[src/rtl/bist_controller_if.sv]
// Test-port and datapath-control bundle between the BIST controller and the system/datapath side.
interface bist_controller_if #(
  parameter int unsigned SIG_WIDTH = 3
);
  logic                 start;
  logic                 abort;
  logic [SIG_WIDTH-1:0] signature;
  logic                 tpg_init;
  logic                 tpg_en;
  logic                 test_mode;
  logic                 ora_clear;
  logic                 ora_en;
  logic                 busy;
  logic                 done;
  logic                 pass;
  logic [SIG_WIDTH-1:0] sig_out;

  // Controller side
  modport slave (
    input  start, abort, signature,
    output tpg_init, tpg_en, test_mode, ora_clear, ora_en, busy, done, pass, sig_out
  );

  // System / datapath side
  modport master (
    output start, abort, signature,
    input  tpg_init, tpg_en, test_mode, ora_clear, ora_en, busy, done, pass, sig_out
  );
endinterface

[src/rtl/bist_controller.sv]
// BIST session sequencer: init TPG/ORA, run patterns, flush CUT latency, compare signature.
module bist_controller #(
  parameter int unsigned          PATTERN_COUNT = 7,
  parameter int unsigned          CUT_LATENCY   = 0,
  parameter int unsigned          SIG_WIDTH     = 3,
  parameter logic [SIG_WIDTH-1:0] GOLDEN_SIG    = 3'b101
) (
  input  logic              clock,
  input  logic              reset,
  bist_controller_if.slave  bus
);

  typedef enum logic [2:0] {
    S_IDLE,
    S_INIT,
    S_RUN,
    S_FLUSH,
    S_COMPARE,
    S_DONE
  } state_t;

  localparam logic [7:0] RUN_LOAD   = 8'(PATTERN_COUNT - 1);
  localparam logic [7:0] FLUSH_LOAD = 8'(CUT_LATENCY - 1);

  state_t               state_q, state_d;
  logic [7:0]           cnt_q, cnt_d;
  logic                 pass_q, pass_d;
  logic [SIG_WIDTH-1:0] sig_q, sig_d;

  // Next-state, counter and result logic; abort outranks every other transition
  always_comb begin
    state_d = state_q;
    cnt_d   = cnt_q;
    pass_d  = pass_q;
    sig_d   = sig_q;
    if (bus.abort && (state_q != S_IDLE)) begin
      state_d = S_IDLE;
      cnt_d   = '0;
      pass_d  = 1'b0;
      sig_d   = '0;
    end else begin
      case (state_q)
        S_IDLE: begin
          if (bus.start) state_d = S_INIT;
        end
        S_INIT: begin
          cnt_d   = RUN_LOAD;
          state_d = S_RUN;
        end
        S_RUN: begin
          if (cnt_q == '0) begin
            if (CUT_LATENCY > 0) begin
              cnt_d   = FLUSH_LOAD;
              state_d = S_FLUSH;
            end else begin
              state_d = S_COMPARE;
            end
          end else begin
            cnt_d = cnt_q - 8'd1;
          end
        end
        S_FLUSH: begin
          if (cnt_q == '0) state_d = S_COMPARE;
          else             cnt_d   = cnt_q - 8'd1;
        end
        S_COMPARE: begin
          sig_d   = bus.signature;
          pass_d  = (bus.signature == GOLDEN_SIG);
          state_d = S_DONE;
        end
        S_DONE: begin
          if (bus.start) begin
            pass_d  = 1'b0;
            state_d = S_INIT;
          end
        end
        default: state_d = S_IDLE;
      endcase
    end
  end

  // State and result registers
  always_ff @(posedge clock or negedge reset) begin
    if (!reset) begin
      state_q <= S_IDLE;
      cnt_q   <= '0;
      pass_q  <= 1'b0;
      sig_q   <= '0;
    end else begin
      state_q <= state_d;
      cnt_q   <= cnt_d;
      pass_q  <= pass_d;
      sig_q   <= sig_d;
    end
  end

  // Moore output decode from the registered state
  always_comb begin
    bus.tpg_init  = (state_q == S_INIT);
    bus.ora_clear = (state_q == S_INIT);
    bus.tpg_en    = (state_q == S_RUN);
    bus.ora_en    = (state_q == S_RUN) || (state_q == S_FLUSH);
    bus.busy      = (state_q == S_INIT) || (state_q == S_RUN) ||
                    (state_q == S_FLUSH) || (state_q == S_COMPARE);
    bus.test_mode = bus.busy;
    bus.done      = (state_q == S_DONE);
    bus.pass      = pass_q;
    bus.sig_out   = sig_q;
  end

endmodule
[src/flat_wrapper.sv]
// flat-port wrapper written by rule: the top's interface ports become plain ports
module bist_controller_flat 
#(
  parameter int unsigned          PATTERN_COUNT = 7,
  parameter int unsigned          CUT_LATENCY   = 0,
  parameter int unsigned          SIG_WIDTH     = 3,
  parameter logic [SIG_WIDTH-1:0] GOLDEN_SIG    = 3'b101
)
  (clock, reset, bus_start, bus_abort, bus_signature, bus_tpg_init, bus_tpg_en, bus_test_mode, bus_ora_clear, bus_ora_en, bus_busy, bus_done, bus_pass, bus_sig_out);
  bist_controller_if #(.SIG_WIDTH(SIG_WIDTH)) bus_i ();
  input  logic clock;
  input  logic reset;
  input wire logic [$bits(bus_i.start)-1:0] bus_start;
  input wire logic [$bits(bus_i.abort)-1:0] bus_abort;
  input wire logic [$bits(bus_i.signature)-1:0] bus_signature;
  output wire logic [$bits(bus_i.tpg_init)-1:0] bus_tpg_init;
  output wire logic [$bits(bus_i.tpg_en)-1:0] bus_tpg_en;
  output wire logic [$bits(bus_i.test_mode)-1:0] bus_test_mode;
  output wire logic [$bits(bus_i.ora_clear)-1:0] bus_ora_clear;
  output wire logic [$bits(bus_i.ora_en)-1:0] bus_ora_en;
  output wire logic [$bits(bus_i.busy)-1:0] bus_busy;
  output wire logic [$bits(bus_i.done)-1:0] bus_done;
  output wire logic [$bits(bus_i.pass)-1:0] bus_pass;
  output wire logic [$bits(bus_i.sig_out)-1:0] bus_sig_out;
  assign bus_i.start = bus_start;
  assign bus_i.abort = bus_abort;
  assign bus_i.signature = bus_signature;
  assign bus_tpg_init = bus_i.tpg_init;
  assign bus_tpg_en = bus_i.tpg_en;
  assign bus_test_mode = bus_i.test_mode;
  assign bus_ora_clear = bus_i.ora_clear;
  assign bus_ora_en = bus_i.ora_en;
  assign bus_busy = bus_i.busy;
  assign bus_done = bus_i.done;
  assign bus_pass = bus_i.pass;
  assign bus_sig_out = bus_i.sig_out;
  bist_controller #(.PATTERN_COUNT(PATTERN_COUNT), .CUT_LATENCY(CUT_LATENCY), .SIG_WIDTH(SIG_WIDTH), .GOLDEN_SIG(GOLDEN_SIG)) u_core (.clock(clock), .reset(reset), .bus(bus_i));
endmodule
[config.mk]
export PLATFORM = ihp-sg13g2
export DESIGN_NAME = bist_controller_flat
export DESIGN_NICKNAME = d
export VERILOG_FILES = /design/src/rtl/bist_controller_if.sv /design/src/rtl/bist_controller.sv /design/src/flat_wrapper.sv
export SDC_FILE = /design/constraint.sdc
export NUM_CORES = 1
export LEC_CHECK = 0
export BUFFER_PORTS_ARGS = -buffer_cell sg13g2_buf_2
export CAP_MARGIN = 10
export CELL_PAD_IN_SITES_DETAIL_PLACEMENT = 0
export CELL_PAD_IN_SITES_GLOBAL_PLACEMENT = 1
export CORE_AREA = 24 24 87 90
export CTS_CLUSTER_DIAMETER = 40
export DETAILED_ROUTE_END_ITERATION = 8
export DIE_AREA = 0 0 111 114
export HOLD_SLACK_MARGIN = 0.15
export PLACE_DENSITY = 0.85
export SYNTH_ARGS = -nofsm -noshare
export SYNTH_HDL_FRONTEND = slang
export SYNTH_SLANG_ARGS = --single-unit
[constraint.sdc]
create_clock -name clock -period 2.1 [get_ports clock]
set_clock_uncertainty 0.1 [all_clocks]
set_input_delay 0.21 -clock clock [delete_from_list [all_inputs] [get_ports clock]]
set_output_delay 0.21 -clock clock [all_outputs]
set_load 0.03 [all_outputs]
==> metrics.md, run 1 <==
| Metric | Value |
|---|---|
| Total CTS buffers | 5 |
| Mapped cell area | around 1600 µm² |
| Commonest cells after routing, fill and taps aside | buf_2 (22), dfrbpq_1 (15), o21ai_1 (11) |
| Crit path max fanout | 6 |
| Full die area | around 13000 µm² |
| CTS Sinks | 15 |
| Crit path launch | u_core.state_q[1]$_DFFE_PN0P_ |
| Vias in the first global route | 863 |
| HPWL Detailed | about 2.4 mm |
| Metal3 routed WL | between 1 and 1.5 mm |
| Seq/Total Area, Yosys | 45.26% |
| RD Place Congestion | 0.5066 |
| Max clock buf depth | 2 |
| Metal4 wire len | between 30 and 40 µm |
| Routed WL | 3.088 mm |
| Reg-to-Reg Start | u_core.state_q[1]$_DFFE_PN0P_ |
| Leak | roughly 130 nW |
| CTS resizes | 0 |
| Worst hold start | bus_start |
| Max-Cap Viols | 0 |
| Tmin final | approximately 1800 ps |
| Period Utilization, post-route | ~87% |
| Pwr Density | roughly 570 nW/µm² |
| Wire length on Metal2 | around 1.7 mm |
| WP data required | a little over 2000 ps |
| Share of layout cells above drive strength 1 | 23.85% |
| Max Clk Rate | approximately 550 MHz |
| Mean post-synth cell area | 15.61 µm² |
| Hold worst-path end | u_core.state_q[0]$_DFFE_PN0P_ |
| Fin. Hold Viols | 0 |
| Post-route setup slack | roughly 280 ps |
| Initial detailed-routing violation count | 29 |
| Number of distinct library cells after synthesis | 33 |
| Pin count of the biggest net entering global routing | 9 |
| Clock latency at the later pin of the worst-skew pair | approximately 180 ps |
| Final layout net count | 138 |
| Post-synthesis mux area share | 1.117% |
| Routed Antenna Nets | 0 |
| # rows | 16 |
| Post-CTS setup buffers | 0 |
| Clock H-tree levels | 2 |
| Die height | approximately 110 µm |
| Max VDD drop | 3.924 mV |
| Simple-gate share of the synthesized area | ~28% |
| ANT cells | 0 |
| R2R Setup Slk | 280 ps |
| DR vias/cell | 6.208 |
| Clk pin slew, worst setup/hold paths | approximately 50 ps |
| All-layer global routing usage | under 10% |
| PortBufs | 17 |
| First-pass GRT wire length | 5.133 mm |
| Most common cell after layout, fill and taps aside | buf_2 |
| Status | finished, final reports clean |
| Rel. slew slack | between 80% and 90% |
| Num ports | 18 |
| Worst reg-to-reg path cell count | 7 |
| Pins over their fanout limit | 0 |
| Starting density of the core | approximately 43% |
| XOR/XNOR Fraction of Synth Area | around 1.8% |
| Arrival time at the worst endpoint | ~1800 ps |
| Tap Cells | 0 |
| Core footprint | approximately 3800 µm² |
| Type of the worst min-delay path | input port to register |
| DRT Pass-1 Iters | 4 |
| Worst Setup Start Kind | register |
| Setup CP Type | register to register |
| Wire length per cell | roughly 24 µm |
| Unrepaired setup endpoints after global routing | false |
| Post-synthesis compound-gate area fraction | between 10% and 20% |
| Pre-CTS WS | about 1000 ps |
| Clock Tree Root | buf_2 |
| Dominant combinational cell family by area after synthesis | simple AND/OR/NAND/NOR gates |
| CP Capture Type | register |
| Hold_buf cts | 4 |
| Grt total ovfl | 0 |
| DRC Markers | 0 |
| Final setup vio count | 0 |
| Die X-Extent | 111 µm |
| Syn nets | between 100 and 150 |
| Worst r2r dst | u_core.bus.pass$_DFFE_PN0P_ |
| Top sig layer | Metal4 |
| Hold Path Stages | 3 |
| CTS tree | done |
| Syn-to-layout area delta | 15.53% |
| Synth Register Bits | 15 |
| Syn. warnings | 1 |
| Vias | between 800 and 900 |
| Synth Instances | roughly 100 |
| Antenna violations before repair | 0 |
| Fin. max-slew vios | 0 |
| Actual slew at the worst max-slew pin | 291.3 ps |
| TNS Setup | 0 ps |
[registers in the layout (all words and copies together), names as in the netlist]
name and cells:
u_core.cnt_q 8, u_core.state_q 3, u_core.bus.sig_out 3, u_core.bus.pass 1
[synth_stat cells (all sizes together)]
library cell / count / area, µm²
or3: 2 / 25.40
a221oi: 1 / 14.52
nand3b: 1 / 12.70
buf: 5 / 56.25
nand3: 2 / 18.14
and3: 1 / 12.70
or2: 2 / 18.14
dfrbpq: 15 / 734.8
nand2b: 5 / 50.80
and2: 2 / 19.96
nor2: 10 / 76.20
a21oi: 8 / 72.58
and4: 1 / 14.52
nor3: 7 / 78.02
nor4: 2 / 43.55
mux2: 1 / 18.14
nand2: 5 / 39.92
or4: 1 / 14.52
nor2b: 2 / 18.14
o21ai: 11 / 99.79
nand4: 1 / 10.89
inv: 9 / 54.43
a22oi: 6 / 65.09
xnor2: 2 / 29.03
a21o: 2 / 25.40
[area by class of cell]
class | count | area (µm²)
fill | 230 | 1927
clock buffer | 5 | 45.36
timing repair buffer | 25 | 257.6
sequential | 15 | 734.8
clock inverter | 1 | 5.443
inverter | 9 | 54.43
multi-input combinational | 75 | 778.4
[per-layer routing]
layer	vias up	track usage, %
Metal3	13	6.167
Metal1	428	-
Metal4	0	0
Metal2	366	8.909
Metal5	-	0
[worst max-delay path: stages (launching register included)]
cell and delay, ps:
dfrbpq_1 230, buf_1 160, nor2_2 130, and2_2 150, nand4_1 100, dlygate4sd3_1 390
a22oi_1 80, dlygate4sd3_1 380
[stage by stage]
stage / hold WS, ps / power, mW / util (%) / cell area, µm² / std cells
2_1_floorplan: 189.0 / 0.8533 / - / 1624 / 104
3_3_place_gp: 191.0 / 0.9529 / 45.85 / 1744 / 119
3_5_place_dp: 195.0 / 0.9559 / 45.85 / 1744 / 119
4_1_cts: 151.7 / 1.072 / 48.90 / 1860 / 129
5_1_grt: 166.0 / 1.139 / 49.33 / 1876 / 130
6_report: 165.3 / 1.070 / 49.33 / 1876 / 130
[worst max-delay path by stage]
stage                                  endpoint  slack, ps  depth (start not counted)
finish              u_core.bus.pass$_DFFE_PN0P_        280                          7
global route        u_core.bus.pass$_DFFE_PN0P_        180                          7
CTS                 u_core.bus.pass$_DFFE_PN0P_        290                          7
detailed placement                     bus_done       1040                          4
global placement    u_core.bus.pass$_DFFE_PN0P_       1020                          5
floorplan                         bus_test_mode        970                          4
[where the power goes]
part	total (mW)	switching [mW]	internal (mW)
Sequential	0.530	0.0554	0.474
Combinational	0.428	0.270	0.159
Clock	0.112	0.0631	0.0484
Total	1.07	0.388	0.681
[logic make-up (layout without fill, tap and decap cells)]
logic type / Yosys count / in the layout
compound gates: 28 / 28
xor+xnor: 2 / 2
buf+inv: 14 / 40
flops: 15 / 15
mux: 1 / 1
simple gates: 44 / 44
Note: power is estimated with default switching activity, not from simulation.
==> run 2: changes to the inputs <==
- BUFFER_PORTS_ARGS: -buffer_cell sg13g2_buf_2 -> default
- CTS_BUF_LIST: default -> sg13g2_buf_2 sg13g2_buf_4 sg13g2_buf_8
- DONT_BUFFER_PORTS: default -> 1
- PLACE_DENSITY: 0.85 -> 0.78
==> run 2 against run 1 <==
Global-route usage grew 0.11 points. Sequential power up 3%. Clock power grew 4%. Worst setup slack better by 380 ps. Worst hold slack better by 31 ps. Die area unchanged. Design area is 4.8% lower. Combinational power fell by 17%. Critical path depth decreased by 4. Register-to-register slack improved by 380 ps. Wire length shrank 0.42%. Cell count is 9.2% lower.
==> metrics.md, run 2 (same netlist as run 1, synthesis figures left out) <==
| Metric | Value |
|---|---|
| Fillers | 231 (+0.43%) |
| Die height | 114 µm (unchanged) |
| Clk pin slew, worst setup/hold paths | 50 ps (about the same) |
| Vias | 761 (-5.7%) |
| Period Utilization, post-route | 68.82% (-18 points) |
| Routed WL | 3.075 mm (-0.42%) |
| Wire length on Metal2 | 1.567 mm (-7.3%) |
| Hold worst-path end | u_core.cnt_q[4]$_DFFE_PN0P_ |
| WP data required | 1790 ps (-280 ps) |
| Most common cell after layout, fill and taps aside | dfrbpq_1 |
| Starting density of the core | 42.70% (unchanged) |
| Max clock buf depth | 2 (unchanged) |
| Pin count of the biggest net entering global routing | 16 (+7) |
| Worst Setup Start Kind | register |
| Final layout net count | 126 (-8.7%) |
| Pre-CTS WS | 877.0 ps (-158.2 ps) |
| Rel. slew slack | 78.02% (-10 points) |
| DRC Markers | 0 (unchanged) |
| CP Capture Type | output pin |
| TNS Setup | 0 ps (unchanged) |
| Share of layout cells above drive strength 1 | 11.86% (-12 points) |
| Delay-heaviest family, CP | XOR/XNOR gates |
| Sequential cell area | 734.8 µm² (unchanged) |
| Metal3 routed WL | 1.430 mm (+5.1%) |
| Pwr Density | 569.8 nW/µm² (about the same) |
| Initial detailed-routing violation count | 24 (-17%) |
| Post-route setup slack | 654.7 ps (+377.6 ps) |
| Die X-Extent | 111 µm (unchanged) |
| DRT Pass-1 Iters | 4 (unchanged) |
| Non-Filler Instances | 118 (-9.2%) |
| Tmin final | 1445 ps (-377.6 ps) |
| Syn-to-layout area delta | 9.944% |
| DR vias/cell | 6.449 (+3.9%) |
| Hold_ws | 196.0 ps (+30.77 ps) |
| CTS resizes | 0 (unchanged) |
| Commonest cells after routing, fill and taps aside | dfrbpq_1 (15), o21ai_1 (11), nor2_1 (9), inv_1 (9) |
| Leak | 133.6 nW (+4.1%) |
| Pins over their fanout limit | 0 (unchanged) |
| Antenna violations before repair | 0 (unchanged) |
| Num ports | 18 (unchanged) |
| PortBufs | 0 (-17) |
| Arrival time at the worst endpoint | 1140 ps (-650 ps) |
| Crit path max fanout | 6 (unchanged) |
| Clock H-tree levels | 2 (unchanged) |
| Full die area | 12650 µm² (unchanged) |
| ANT cells | 0 (unchanged) |
| Worst reg-to-reg path cell count | 6 (-1) |
| Metal4 wire len | 77 µm (+130%) |
| Largest reg by FF count | u_core.cnt_q |
| R2R Setup Slk | 660 ps (+380 ps) |
| Total CTS buffers | 5 (unchanged) |
| Crit-path slowest cell | xnor2_1 |
| Grt total ovfl | 0 (unchanged) |
| Reg-to-Reg Start | u_core.state_q[1]$_DFFE_PN0P_ |
| Final setup vio count | 0 (unchanged) |
| Actual slew at the worst max-slew pin | 551.1 ps (+259.8 ps) |
| Tap Cells | 0 (unchanged) |
| Hold Path Stages | 3 (unchanged) |
| Critical path buffer and inverter count | 1 (-2) |
| Worst r2r dst | u_core.bus.pass$_DFFE_PN0P_ |
| All-layer global routing usage | 3.788% (+0.11 points) |
| Vias in the first global route | 773 (-10%) |
| Fin. max-slew vios | 0 (unchanged) |
| CTS Sinks | 15 (unchanged) |
| Setup CP Type | register to output pin |
| Worst hold start | bus_abort |
| Dpl cells | 102 (-14%) |
| Top sig layer | Metal4 |
| Crit-path max cell delay | 460 ps (+70 ps) |
| Status | finished, final reports clean |
| Unrepaired setup endpoints after global routing | false |
| HPWL Detailed | 2.202 mm (-8.4%) |
| Fin. Hold Viols | 0 (unchanged) |
| # rows | 16 (unchanged) |
| CTS tree | done |
| First-pass GRT wire length | 5.040 mm (-1.8%) |
| RD Place Congestion | 0.4932 (-2.6%) |
| Max-Cap Viols | 0 (unchanged) |
| Max reg flops | 8 (unchanged) |
| Clock latency at the later pin of the worst-skew pair | 190 ps (about the same) |
| Routed Antenna Nets | 0 (unchanged) |
| Type of the worst min-delay path | input port to register |
| Core footprint | 3803 µm² (unchanged) |
| Max Clk Rate | 691.9 MHz (+26%) |
| Clock Tree Root | buf_2 |
| Area of the multi-input gates | 778.4 µm² (unchanged) |
| Wire length per cell | 26.06 µm (+9.7%) |
| Max VDD drop | 3.361 mV (-14%) |
| Critical-path cell list | buf_1 -> nor2_2 -> xnor2_1 |
==> run 2: cell types whose count changed in the layout (fill, tap and decap cells not counted), sizes merged <==
| cell | previous run | this run |
|---|---|---|
| buf | 25 | 10 |
| dlygate4sd3 | 5 | 8 |
==> run 2: cell type report <==
cell class              count  share of cell area, %
multi-input cells          75                  43.60
flip-flops and latches     15                  41.16
clock buffers               5                  2.541
repair buffers             13                  9.350
clock inverters             1                 0.3049
inverters                   9                  3.049
==> run 2: worst reg2reg max path, stage by stage (launching register included) <==
cell and delay [ps]:
dfrbpq_1 230, buf_1 140, nor2_2 120, and2_2 150, nand4_1 120, a22oi_1 90
dlygate4sd3_1 380
==> run 2: timing repair <==
| item | CTS | global route |
|---|---|---|
| endpoints found under the hold margin | 24 | 1 |
| setup buffers | 0 | 0 |
| hold buffers | 7 | 1 |
==> run 2: worst max-delay path by stage <==
stage,from,end,slack (ps),cells past startpoint
after floorplan,u_core.state_q[1]$_DFFE_PN0P_,bus_test_mode,970,4
after global placement,u_core.state_q[1]$_DFFE_PN0P_,bus_test_mode,880,3
after detailed placement,u_core.state_q[1]$_DFFE_PN0P_,bus_test_mode,880,3
after CTS,u_core.state_q[1]$_DFFE_PN0P_,bus_test_mode,650,3
after global routing,u_core.state_q[1]$_DFFE_PN0P_,bus_test_mode,560,3
final,u_core.state_q[1]$_DFFE_PN0P_,bus_test_mode,650,3
==> run 2: through the flow <==
step | util (%) | cell area [µm²] | total power [mW]
2_1_floorplan | - | 1624 | 0.8533
3_3_place_gp | 41.79 | 1589 | 0.8921
3_5_place_dp | 41.79 | 1589 | 0.8949
4_1_cts | 46.14 | 1755 | 1.023
5_1_grt | 46.95 | 1785 | 1.087
6_report | 46.95 | 1785 | 1.017
==> run 2: report_power, final <==
part	internal (mW)	total [mW]	switching [mW]
Sequential	0.474	0.546	0.0720
Clock	0.0485	0.116	0.0675
Combinational	0.121	0.355	0.234
Total	0.644	1.02	0.373
==> run 2: layer usage <==
layer	vias to the layer above	global-route usage [%]
Metal1	401	-
Metal2	348	9.371
Metal3	12	6.110
Metal4	0	0.1157
Metal5	-	0
==> run 3: changes to the inputs <==
- clock period: 2.1 -> 1.42 ns (I/O delays scaled with it)
==> run 3 against run 2 <==
Sequential share of layout area grew 0.35 points. Non-clock buffer count is the same. Global-route usage is essentially flat. Wire length grew 2.8%. Die area is the same. Total power grew 50%. Count of clock-buffer cells in the layout is the same. Via count grew 2.2%. Combinational power grew 50%. Worst hold slack gained 28 ps. Largest cell class unchanged. Largest power group unchanged.
==> metrics.md, run 3 (same netlist as run 1, synthesis figures left out) <==
| Metric | Value |
|---|---|
| Setup CP Type | register to register |
| Clock latency at the later pin of the worst-skew pair | 190 ps (about the same) |
| Leak | 129.7 nW (-3.0%) |
| All-layer global routing usage | 3.763% (-0.025 points) |
| Crit-path slowest cell | dlygate4sd3_1 |
| Routed WL | 3.162 mm (+2.8%) |
| Core footprint | 3803 µm² (unchanged) |
| Total CTS buffers | 5 (unchanged) |
| First-pass GRT wire length | 5.068 mm (+0.56%) |
| Tot Pwr | 1.523 mW (+50%) |
| ANT cells | 0 (unchanged) |
| Vias in the first global route | 808 (+4.5%) |
| Antenna violations before repair | 0 (unchanged) |
| Routed Antenna Nets | 0 (unchanged) |
| Delay-heaviest family, CP | buffers and inverters |
| Die height | 114 µm (unchanged) |
| Type of the worst min-delay path | register to register |
| Dpl cells | 103 (+0.98%) |
| Pre-CTS WS | 354.6 ps (-522.4 ps) |
| Clock Tree Root | buf_2 |
| Grt total ovfl | 0 (unchanged) |
| DR vias/cell | 6.593 (+2.2%) |
| PortBufs | 0 (unchanged) |
| Initial detailed-routing violation count | 30 (+25%) |
| Pwr Density | 853.7 nW/µm² (+50%) |
| # rows | 16 (unchanged) |
| TNS Setup | 0 ps (unchanged) |
| Starting density of the core | 42.70% (unchanged) |
| Pins over their fanout limit | 0 (unchanged) |
| Final layout net count | 126 (unchanged) |
| Die X-Extent | 111 µm (unchanged) |
| CTS Sinks | 15 (unchanged) |
| Post-CTS setup buffers | 0 (unchanged) |
| DRT Pass-1 Iters | 4 (unchanged) |
| Max Clk Rate | around 760 MHz |
| Share of layout cells above drive strength 1 | 15.25% (+3.4 points) |
| Fin. max-slew vios | 0 (unchanged) |
| Post-route setup slack | 100.8 ps (-554.0 ps) |
| Syn-to-layout area delta | 9.833% |
| Unrepaired setup endpoints after global routing | false |
| Non-Filler Instances | 118 (unchanged) |
| Pin count of the biggest net entering global routing | 16 (unchanged) |
| Clock H-tree levels | 2 (unchanged) |
| Rel. slew slack | 87.54% (+9.5 points) |
| Full die area | 12650 µm² (unchanged) |
| Clk pin slew, worst setup/hold paths | 50 ps (about the same) |
| Wire length per cell | 26.80 µm (+2.8%) |
| Final setup vio count | 0 (unchanged) |
| Critical-path cell list | buf_2 -> and2_2 -> nand4_1 -> a22oi_1 -> dlygate4sd3_1 |
| Fin. Hold Viols | 0 (unchanged) |
| Critical path buffer and inverter count | 2 (+1) |
| Max reg flops | 8 (unchanged) |
| Worst Setup Start Kind | register |
| WP data required | 1400 ps (-390 ps) |
| Crit path max fanout | 8 (+2) |
| Status | finished, final reports clean |
| Crit-path max cell delay | 390 ps (-70 ps) |
| Tmin final | around 1300 ps |
| Max-Cap Viols | 0 (unchanged) |
| Actual slew at the worst max-slew pin | 312.5 ps (-238.6 ps) |
| RD Place Congestion | 0.5108 (+3.6%) |
| Most common cell after layout, fill and taps aside | dfrbpq_1 |
| Commonest cells after routing, fill and taps aside | dfrbpq_1 (12), o21ai_1 (11), nor2_1 (9), inv_1 (9), a21oi_1 (8) |
| DRC Markers | 0 (unchanged) |
| CTS tree | done |
| Arrival time at the worst endpoint | 1300 ps (+160 ps) |
| Max VDD drop | 4.359 mV (+30%) |
| Num ports | 18 (unchanged) |
| Max clock buf depth | 2 (unchanged) |
| Vias | 778 (+2.2%) |
| Largest reg by FF count | u_core.cnt_q |
| CP Capture Type | register |
| HPWL Detailed | 2.263 mm (+2.8%) |
| Tap Cells | 0 (unchanged) |
| Period Utilization, post-route | 92.90% |
==> run 3: cell count changes in the layout (fill, tap and decap cells not counted) <==
cell | previous run | this run
dfrbpq_1 | 15 | 12
dfrbpq_2 | 0 | 3
buf_2 | 5 | 6
dlygate4sd3_1 | 8 | 7
==> run 3: path summary, 6_finish.rpt <==
path                                                     from                             to  slack [ps]  cells after the start
worst max-delay path            u_core.state_q[2]$_DFFE_PN0P_    u_core.bus.pass$_DFFE_PN0P_         100                      5
worst min-delay path              u_core.cnt_q[7]$_DFFE_PN0P_    u_core.cnt_q[7]$_DFFE_PN0P_         220                      2
worst max register to register  u_core.state_q[2]$_DFFE_PN0P_    u_core.bus.pass$_DFFE_PN0P_         100                      5
worst min register to register    u_core.cnt_q[7]$_DFFE_PN0P_    u_core.cnt_q[7]$_DFFE_PN0P_         220                      2
max in group asynchronous                               reset    u_core.cnt_q[0]$_DFFE_PN0P_         340                      3
min in group asynchronous                               reset  u_core.state_q[1]$_DFFE_PN0P_         570                      2
==> run 3: repair_timing <==
action	CTS	global route
hold buffers	7	0
resized for setup	0	4
endpoints found under the hold margin	30	0
setup endpoints to repair	0	1
==> run 3: through the flow <==
step	area [µm²]	hold WS, ps	utilization [%]
6_report	1784	223.8	46.90
5_1_grt	1784	248.2	46.90
4_1_cts	1762	228.3	46.33
3_5_place_dp	1597	129.0	41.98
3_3_place_gp	1597	129.5	41.98
2_1_floorplan	1624	121.0	-
==> run 3: tightest hold or removal path: stages, from the launching register on <==
cell,delay (ps)
dfrbpq_1,220
inv_1,40
nor3_1,30
==> run 3: metal layers <==
layer,vias up,GRT usage [%],routed length (µm)
Metal5,-,0,0
Metal2,360,9.526,1634
Metal4,0,0.03857,73
Metal1,403,-,-
Metal3,15,5.968,1455
==> run 3: area by class of cell <==
cell class | instances | area, µm²
flip-flops and latches | 15 | 740.3
multi-input cells | 75 | 778.4
clock inverters | 1 | 5.443
inverters | 9 | 54.43
fillers | 245 | 2019
repair buffers | 13 | 159.7
clock buffers | 5 | 45.36
==> run 3: where the power goes <==
part           internal, mW  switching [mW]  total, mW
Clock                0.0717           0.100      0.172
Sequential            0.707           0.111      0.818
Combinational         0.187           0.346      0.533
